## config.mk

```make
export PLATFORM = asap7
export DESIGN_NAME = id_issue
export DESIGN_NICKNAME = d
export VERILOG_FILES = /design/src/rtl/id_issue_pkg.sv /design/src/rtl/id_issue_skid_buf.sv /design/src/rtl/id_issue.sv
export SDC_FILE = /design/constraint.sdc
export NUM_CORES = 1
export LEC_CHECK = 0
export BUFFER_PORTS_ARGS = -buffer_cell BUFx3_ASAP7_75t_R
export CAP_MARGIN = 40
export CORE_AREA = 1 1 21.8 22
export CORNER = TC
export CTS_BUF_LIST = BUFx4_ASAP7_75t_R BUFx8_ASAP7_75t_R
export DETAILED_ROUTE_END_ITERATION = 10
export DIE_AREA = 0 0 22.8 23
export REMOVE_ABC_BUFFERS = 1
export SYNTH_ARGS = -nofsm -noshare
export SYNTH_HDL_FRONTEND = slang
export SYNTH_HIERARCHICAL = 1
export SYNTH_MINIMUM_KEEP_SIZE = 0
export SYNTH_SLANG_ARGS = --single-unit
```

## constraint.sdc

```tcl
# times in ps, capacitances in fF
create_clock -name clk -period 455 [get_ports clk]
set_input_delay 91 -clock clk [delete_from_list [all_inputs] [get_ports clk]]
set_output_delay 91 -clock clk [all_outputs]
set_load 2 [all_outputs]
```

## src/rtl/id_issue_pkg.sv

```systemverilog
// Shared RV32I decode definitions for the id_issue stage: opcodes, itype bit
// positions, ALU function codes and the packed issue bundle.
package id_issue_pkg;

  localparam int XLEN = 32;

  localparam logic [6:0] OPC_OP     = 7'b0110011;
  localparam logic [6:0] OPC_OP_IMM = 7'b0010011;
  localparam logic [6:0] OPC_LOAD   = 7'b0000011;
  localparam logic [6:0] OPC_JALR   = 7'b1100111;
  localparam logic [6:0] OPC_STORE  = 7'b0100011;
  localparam logic [6:0] OPC_BRANCH = 7'b1100011;
  localparam logic [6:0] OPC_LUI    = 7'b0110111;
  localparam logic [6:0] OPC_AUIPC  = 7'b0010111;
  localparam logic [6:0] OPC_JAL    = 7'b1101111;

  // One-hot itype bit positions: {R,I,S,B,U,J} occupies bits [5:0].
  localparam int ITYPE_R = 5;
  localparam int ITYPE_I = 4;
  localparam int ITYPE_S = 3;
  localparam int ITYPE_B = 2;
  localparam int ITYPE_U = 1;
  localparam int ITYPE_J = 0;

  // fun = {funct3, funct7}
  localparam logic [9:0] FUN_ADD = 10'h000;
  localparam logic [9:0] FUN_SUB = 10'h020;

  typedef struct packed {
    logic [9:0]      fun;
    logic [5:0]      itype;
    logic [XLEN-1:0] in1;
    logic [XLEN-1:0] in2;
    logic [4:0]      rd;
    logic            rd_we;
    logic            illegal;
  } bundle_t;

  localparam int BUNDLE_W = $bits(bundle_t);

endpackage

```

## src/rtl/id_issue_skid_buf.sv

```systemverilog
// Generic 2-entry valid/ready skid buffer: main register M drives the output,
// skid register K catches the one beat that arrives while M is stalled.
module skid_buf #(
  parameter int DW = 8
) (
  input  logic          clk,
  input  logic          rst_n,
  input  logic          flush,
  input  logic          in_valid,
  output logic          in_ready,
  input  logic [DW-1:0] in_data,
  output logic          out_valid,
  input  logic          out_ready,
  output logic [DW-1:0] out_data
);

  logic [DW-1:0] m_data;
  logic [DW-1:0] k_data;
  logic          m_valid;
  logic          k_valid;
  logic          in_fire;
  logic          m_free;

  // in_ready depends only on K occupancy, so it never combinationally follows out_ready.
  assign in_ready  = ~k_valid;
  assign out_valid = m_valid;
  assign out_data  = m_data;
  assign in_fire   = in_valid & in_ready;
  assign m_free    = ~m_valid | out_ready;

  always_ff @(posedge clk or negedge rst_n) begin
    if (!rst_n) begin
      m_data  <= '0;
      k_data  <= '0;
      m_valid <= 1'b0;
      k_valid <= 1'b0;
    end else if (flush) begin
      m_valid <= 1'b0;
      k_valid <= 1'b0;
    end else if (m_free) begin
      if (k_valid) begin
        m_data  <= k_data;
        m_valid <= 1'b1;
        k_valid <= 1'b0;
      end else begin
        m_valid <= in_fire;
        if (in_fire) m_data <= in_data;
      end
    end else if (in_fire) begin
      k_data  <= in_data;
      k_valid <= 1'b1;
    end
  end

endmodule

```

## src/rtl/id_issue.sv

```systemverilog
// RV32I decode/issue stage: decodes instruction + register operands into the
// ALU32 operand bundle and writeback tag, registered through a skid buffer.
module id_issue
  import id_issue_pkg::*;
#(
  parameter int WIDTH = 32,
  parameter int PCW   = 32
) (
  input  logic             clk,
  input  logic             rst_n,
  input  logic             flush,
  input  logic             in_valid,
  output logic             in_ready,
  input  logic [31:0]      in_inst,
  input  logic [PCW-1:0]   in_pc,
  input  logic [WIDTH-1:0] rs1_data,
  input  logic [WIDTH-1:0] rs2_data,
  output logic             out_valid,
  input  logic             out_ready,
  output logic [9:0]       out_fun,
  output logic [5:0]       out_itype,
  output logic [WIDTH-1:0] out_in1,
  output logic [WIDTH-1:0] out_in2,
  output logic [4:0]       out_rd,
  output logic             out_rd_we,
  output logic             out_illegal
);

  logic [6:0]       opc;
  logic [2:0]       f3;
  logic [6:0]       f7;
  logic [WIDTH-1:0] imm_i;
  logic [WIDTH-1:0] imm_s;
  logic [WIDTH-1:0] imm_u;
  logic [WIDTH-1:0] pc_x;
  logic             ok;
  logic             we;
  bundle_t          dec;
  bundle_t          held;

  assign opc   = in_inst[6:0];
  assign f3    = in_inst[14:12];
  assign f7    = in_inst[31:25];
  assign imm_i = {{20{in_inst[31]}}, in_inst[31:20]};
  assign imm_s = {{20{in_inst[31]}}, in_inst[31:25], in_inst[11:7]};
  assign imm_u = {in_inst[31:12], 12'b0};
  assign pc_x  = WIDTH'(in_pc);

  always_comb begin
    dec    = '0;
    dec.rd = in_inst[11:7];
    ok     = (in_inst[1:0] == 2'b11);
    we     = 1'b1;
    case (opc)
      OPC_OP: begin
        dec.itype[ITYPE_R] = 1'b1;
        dec.fun = {f3, f7};
        dec.in1 = rs1_data;
        dec.in2 = rs2_data;
        if (!((f7 == 7'h00) || ((f7 == 7'h20) && ((f3 == 3'd0) || (f3 == 3'd5))))) ok = 1'b0;
      end
      OPC_OP_IMM: begin
        // funct7 is forced to 0 so addi never turns into a subtract; srai is
        // recognised by the ALU from in2[11:5].
        dec.itype[ITYPE_I] = 1'b1;
        dec.fun = {f3, 7'h00};
        dec.in1 = rs1_data;
        dec.in2 = imm_i;
        if ((f3 == 3'd1) && (f7 != 7'h00)) ok = 1'b0;
        if ((f3 == 3'd5) && (f7 != 7'h00) && (f7 != 7'h20)) ok = 1'b0;
      end
      OPC_LOAD: begin
        dec.itype[ITYPE_I] = 1'b1;
        dec.fun = FUN_ADD;
        dec.in1 = rs1_data;
        dec.in2 = imm_i;
      end
      OPC_JALR: begin
        // ALU computes the link value; the target is formed elsewhere.
        dec.itype[ITYPE_I] = 1'b1;
        dec.fun = FUN_ADD;
        dec.in1 = pc_x;
        dec.in2 = WIDTH'(4);
      end
      OPC_STORE: begin
        dec.itype[ITYPE_S] = 1'b1;
        dec.fun = FUN_ADD;
        dec.in1 = rs1_data;
        dec.in2 = imm_s;
        we = 1'b0;
      end
      OPC_BRANCH: begin
        dec.itype[ITYPE_B] = 1'b1;
        dec.fun = FUN_SUB;
        dec.in1 = rs1_data;
        dec.in2 = rs2_data;
        we = 1'b0;
      end
      OPC_LUI: begin
        dec.itype[ITYPE_U] = 1'b1;
        dec.fun = FUN_ADD;
        dec.in2 = imm_u;
      end
      OPC_AUIPC: begin
        dec.itype[ITYPE_U] = 1'b1;
        dec.fun = FUN_ADD;
        dec.in1 = pc_x;
        dec.in2 = imm_u;
      end
      OPC_JAL: begin
        dec.itype[ITYPE_J] = 1'b1;
        dec.fun = FUN_ADD;
        dec.in1 = pc_x;
        dec.in2 = WIDTH'(4);
      end
      default: ok = 1'b0;
    endcase
    if (!ok) begin
      dec.fun   = '0;
      dec.itype = '0;
      dec.in1   = '0;
      dec.in2   = '0;
    end
    dec.illegal = ~ok;
    dec.rd_we   = we & ok & (dec.rd != 5'd0);
  end

  // Handshake: a beat moves on in_valid & in_ready (input) and on
  // out_valid & out_ready (output); valid never waits on ready, and a presented
  // output holds its value until accepted or flushed.
  skid_buf #(.DW(BUNDLE_W)) u_skid (
    .clk       (clk),
    .rst_n     (rst_n),
    .flush     (flush),
    .in_valid  (in_valid),
    .in_ready  (in_ready),
    .in_data   (dec),
    .out_valid (out_valid),
    .out_ready (out_ready),
    .out_data  (held)
  );

  assign out_fun     = held.fun;
  assign out_itype   = held.itype;
  assign out_in1     = held.in1;
  assign out_in2     = held.in2;
  assign out_rd      = held.rd;
  assign out_rd_we   = held.rd_we;
  assign out_illegal = held.illegal;

endmodule
```

==> out/results.ini, run 1 <==
[hold_path]
hold_path.class = input pin to async pin

[synth]
yosysWarnings = 33
seq_area_frac_synth_pct = 46.0
netlist-cell-type-count = 34
synthTopCellsByCount = DFFASRHQNx1 (176), INVx1 (97), OA211x2 (94), AO21x1 (93), NOR2x1 (91)
ys_seq_elements = 176
synthCells = 985
synth_top_area_share_pct = 46.0
syn_area_um2 = 145
post-synth-top-count-cell = DFFASRHQNx1
synth_flop_cell = DFFASRHQNx1
synth_top_area_cell = DFFASRHQNx1
syn_area_per_cell_um2 = 0.147
synth-async-reset-ratio_pct = 100
synth.area.top_cells = DFFASRHQNx1 (46%), OA211x2 (7.6%), AOI21x1 (7.0%), AO21x1 (5.6%), NOR2x1 (5.5%)

[power_and_ir_drop]
ir_drop_uv = 2600
leakage_nw = 128
p_per_area_nw_per_um2 = 6720

[place]
dp_hpwl_um = 2390
dp_slack_ps = 41.8
io_buffers = 221
placed_cells = 1475
place.gp.congestion = 0.520

[routing]
dr.pass1.iters = 4
wire_per_inst_um = 2.36
wl_um = 3560
drtIter0Drc = 296
via_count = 10700
antenna_left = 0
drc_errors = 0
drt-vias-per-instance = 7.13

[worst_setup_path]
required_ps = 364
worstSetupPathType = flop to output pin
crit_fanout = 87
start_kind = flop
cp.arrival_ps = 309
cp-end-kind = output pin

[floorplanning]
die_area_um2 = 524
ios = 222
die_h_um = 23
initial_core_util_pct = 33.6
die_w_um = 22.8
placementRows = 77
core_um2 = 431

[outcome]
status = finished clean

[clock_network]
cts_made_buffers = 17
htreeDepth = 4
cts_buffer_depth = 2
root_buffer = BUFx4
postCtsSetupBuffers = 0
ctsHoldBuffers = 0
cts_tree = done
cts.sinks = 176
clk_latency_ps = 84
cts_resized = 0
clk_pin_slew_ps = 19

[global_route]
grt-ovfl-total = 0
grt_pass1_vias = 9935
grtUsageTotal_pct = 8.23
grt_max_degree = 95
grt_pass1_wl_um = 5500

[sta]
fmax_ghz = 2.50
period_share_pct = 88.0
worst_slack_ps = 54.6
relSlewSlack_pct = 4.69
hold_viol_final = 0
slew_violations = 0
worst_slew_pin_slew_ps = 305
rsz0062_at_grt = no
skew_ps = 4.85
min_period_ps = 400
finalSetupViolations = 0

[finish]
drive_above_1_share_pct = 33.9
syn_to_final_growth_pct = 20.5
final_cell_count_no_fill = 1507
fill_cells = 2164
layout.nets = 1473
num_antenna_cells = 0

[job]
cap_violations = 0

layout make-up:
type | count | area, um2 | share of cell area (%)
multi-input combinational | 619 | 64.5 | 36.9
sequential | 176 | 66.7 | 38.2
clock inverter | 4 | 0.306 | 0.175
clock buffer | 28 | 4.32 | 2.47
tap | 154 | 4.49 | 2.57
tie | 188 | 8.22 | 4.71
inverter | 99 | 4.39 | 2.51
timing repair buffer | 239 | 21.8 | 12.5
through the flow:
step / hold WS, ps / total power, mW / utilization (%) / setup TNS (ps) / instance area [um2]
final: 23.0 / 1.17 / 40.5 / 0 / 175
after detailed placement: 58.2 / 0.843 / 39.5 / 0 / 170
after global placement: 57.8 / 0.840 / 39.5 / 0 / 170
after floorplan: 56.0 / 0.722 / - / -155539 / 144
after global routing: 13.7 / 1.22 / 40.5 / 0 / 175
after CTS: 21.5 / 1.19 / 40.5 / 0 / 175
path summary, 6_finish.rpt:
| kind | cells after the start | startpoint | to | slack (ps) |
|---|---|---|---|---|
| hold reg to reg | 1 | u_skid/out_data[40] | u_skid/out_data[40] | 57 |
| setup / recovery | 2 | u_skid/k_valid | in_ready | 55 |
| hold / removal | 1 | rst_n | u_skid/out_data[52] | 23 |
| max in group asynchronous | 2 | rst_n | u_skid/k_data[81] | 305 |
| setup reg to reg | 3 | u_skid/k_valid | u_skid/out_data[32] | 129 |
| min in group clk | 2 | in_inst[10] | u_skid/k_data[5] | 30 |
power by group:
| part | switching (mW) | total [mW] | internal (mW) |
|---|---|---|---|
| Combinational | 0.142 | 0.298 | 0.156 |
| Clock | 0.162 | 0.344 | 0.182 |
| Sequential | 0.0608 | 0.532 | 0.471 |
cells by family (layout without fill, tap and decap cells):
logic type | count (synthesis) | count (layout) | share of synthesized area [%]
other | 2 | 188 | 0.0604
buffers and inverters | 188 | 370 | 9.44
XOR/XNOR | 1 | 1 | 0.121
flip-flops | 176 | 176 | 46.0
AO/OA/AOI/OAI | 413 | 413 | 31.7
AND/OR/NAND/NOR | 205 | 205 | 12.6
layout by cell type, fill, tap and decap left out, drive strengths merged, types with 12 or more instances in the layout:
master,instances
TIEHI,176
DFFASRHQN,176
INV,103
AO21,93
NOR2,91
TIELO,12
AOI21,87
OA21,71
OA211,94
NAND2,89
AO22,40
BUF,267
AO221,20
sequential cells by signal (all words and copies together) (netlist names):
name and cells:
u_skid/k_valid 1, u_skid/out_valid 1, u_skid/out_data 87, u_skid/k_data 87
layer usage:
| metal | share of wire [%] | routed length [um] | vias up | GRT usage (%) |
|---|---|---|---|---|
| M4 | 8.1 | 287 | 131 | 3.08 |
| M3 | 47 | 1680 | 589 | 15.6 |
| M2 | 41 | 1470 | 6100 | 19.5 |
| M1 | - | - | 3926 | - |
| M7 | 0 | 0 | - | 0 |
| M6 | 0 | 0 | 0 | 0 |
| M5 | 3.3 | 118 | 0 | 2.30 |
worst max-delay path: stages, from the launching register on:
cell,delay (ps)
DFFASRHQNx1,81
BUFx6f,50
BUFx3,50
(Power assumes the default switching activity.)
==> run 2: changes to the inputs <==
==> constraint.sdc (replaced) <==
# times in ps, capacitances in fF
create_clock -name clk -period 480 [get_ports clk]
set_input_delay 144 -clock clk [delete_from_list [all_inputs] [get_ports clk]]
set_output_delay 144 -clock clk [all_outputs]
set_load 2 [all_outputs]
==> run 2 against run 1 <==
  * The flow now finishes with violations (setup timing)
  * Count of clock-buffer cells in the layout decreased by 5
  * Sequential power decreased by 5.1%
  * Final cell count increased by 0.40%
  * Hold slack improved by 34 ps
  * Final area increased by 0.44%
  * Power decreased by 6.0%
  * Combinational power decreased by 5%
  * Sequential share of layout area decreased by 0.17 points
  * Clock power decreased by 8.1%
  * Setup slack got worse by 59 ps
  * Wire length increased by 1.0%
  * Highest routed layer unchanged
==> out/results.ini, run 2 (same netlist as run 1, synthesis figures left out) <==
[outcome]
status = finished with violations
violations = setup timing

[hold_path]
hold_path.class = flop to flop
min_path_cells = 1
holdPathEnd = u_skid/out_data[65]
min-delay-start = u_skid/out_data[65]

[place]
io_buffers = 221
place.gp.congestion = 0.523
placed_cells = 1481
dp_hpwl_um = 2440
dp_slack_ps = 15.0

[clock_network]
cts_buffer_depth = 2
htreeDepth = 4
root_buffer = BUFx4
cts.sinks = 176
clk_pin_slew_ps = 19
cts_tree = done
ctsHoldBuffers = 0
clk_latency_ps = 82
postCtsSetupBuffers = 0
cts_made_buffers = 17

[finish]
num_antenna_cells = 0
layout.nets = 1479
drive_above_1_share_pct = 34.1
syn_to_final_growth_pct = 21.1
final_cell_mix = BUFx3 (228), DFFASRHQNx1 (176), TIEHIx1 (176)
final_cell_count_no_fill = 1513
final_common_cell = BUFx3
fill_cells = 2169
post-route-util_pct = 40.7

[power_and_ir_drop]
p_per_area_nw_per_um2 = 6290
power_mw = 1.10
ir_drop_uv = 2950
leakage_nw = 130

[sta]
relSlewSlack_pct = 15.6
hold_viol_final = 0
min_period_ps = 484
finalSetupViolations = 1
fmax_ghz = 2.06
worst_slack_ps = -4.27
period_share_pct = 101
worst_slew_pin_slew_ps = 270
tns_ps = -4.27
skew_ps = 4.93
rsz0062_at_grt = no
slew_violations = 0

[routing]
wl_m2_um = 1450
dr.pass1.iters = 4
via_count = 10900
drtIter0Drc = 248
wl_um = 3600
drt-vias-per-instance = 7.19
highest_layer = M5
antenna_left = 0
wire_per_inst_um = 2.38
drc_errors = 0
route.m4.wl_um = 331
wl_m3_um = 1710

[worst_setup_path]
crit_fanout = 83
ff2ff_path_depth = 5
cp.arrival_ps = 340
critPathLaunch = u_skid/k_valid
max_stage_delay_ps = 81
cp-end-kind = output pin
r2r_end = u_skid/k_data[37]
cp_top_family = buffers and inverters
regToRegStartpoint = u_skid/out_valid
worst-r2r-setup-slack_ps = 153
path_cells = BUFx10 -> BUFx4f
slowest_stage = DFFASRHQNx1
required_ps = 336
crit_buf_inv = 2
start_kind = flop
worstSetupPathType = flop to output pin

[floorplanning]
die_w_um = 22.8
ios = 222
die_h_um = 23
initial_core_util_pct = 33.6
placementRows = 77
die_area_um2 = 524
core_um2 = 431

[global_route]
grt_max_degree = 175
grt_pass1_wl_um = 5530
grt-ovfl-total = 0
grtUsageTotal_pct = 8.23
grt_pass1_vias = 10000

[job]
cap_violations = 0

## run 2: changes by cell type in the layout (fill, tap and decap cells not counted)
cell / change
BUFx4f: +1
BUFx6f: +1
INVx4: +2
BUFx8: -1
BUFx24: +1
BUFx3: +3
BUFx4: -4
INVx3: +3
## run 2: worst register-to-register path, delay by kind of cell, from the launching register on
family	cells	stage delay, ps
AND/OR/NAND/NOR	3	185
flip-flops	1	65
buffers and inverters	1	42
AO/OA/AOI/OAI	1	29
## run 2: worst max path at each step
stage / depth (start not counted) / slack (ps) / to
3_3_place_gp: 10 / 18 / u_skid/out_data[1]
6_report: 2 / -4 / in_ready
2_1_floorplan: 3 / -951 / u_skid/k_data[0]
4_1_cts: 2 / 48 / in_ready
5_1_grt: 2 / 0.3 / in_ready
3_5_place_dp: 10 / 15 / u_skid/out_data[1]
## run 2: routing by layer
| metal | vias to the layer above | GRT usage (%) |
|---|---|---|
| M1 | 3938 | - |
| M2 | 6206 | 19.2 |
| M3 | 615 | 16.0 |
| M4 | 116 | 3.31 |
| M5 | 0 | 1.83 |
| M6 | 0 | 0 |
| M7 | - | 0 |
## run 2: through the flow
step	instance area, um2	hold WS [ps]
2_1_floorplan	144	56.0
3_3_place_gp	171	57.8
3_5_place_dp	171	57.8
4_1_cts	175	57.6
5_1_grt	176	58.8
6_report	176	57.1
## run 2: final cells by class
type	count	area (um2)	area share [%]
clock buffers	23	3.73	2.13
well taps	154	4.49	2.56
repair buffers	245	22.8	13.0
multi-input cells	619	64.5	36.7
flip-flops and latches	176	66.7	38.0
tie cells	188	8.22	4.69
inverters	99	4.39	2.50
clock inverters	9	0.700	0.399
## run 2: repair_timing
item	in CTS	in global routing
hold endpoints to repair	0	0
setup endpoints to repair	0	1
gates resized for setup	0	1
## run 2: report_power, final
| part | internal [mW] | switching, mW | total [mW] |
|---|---|---|---|
| logic | 0.149 | 0.136 | 0.284 |
| registers | 0.447 | 0.0579 | 0.505 |
| clock network | 0.155 | 0.161 | 0.316 |
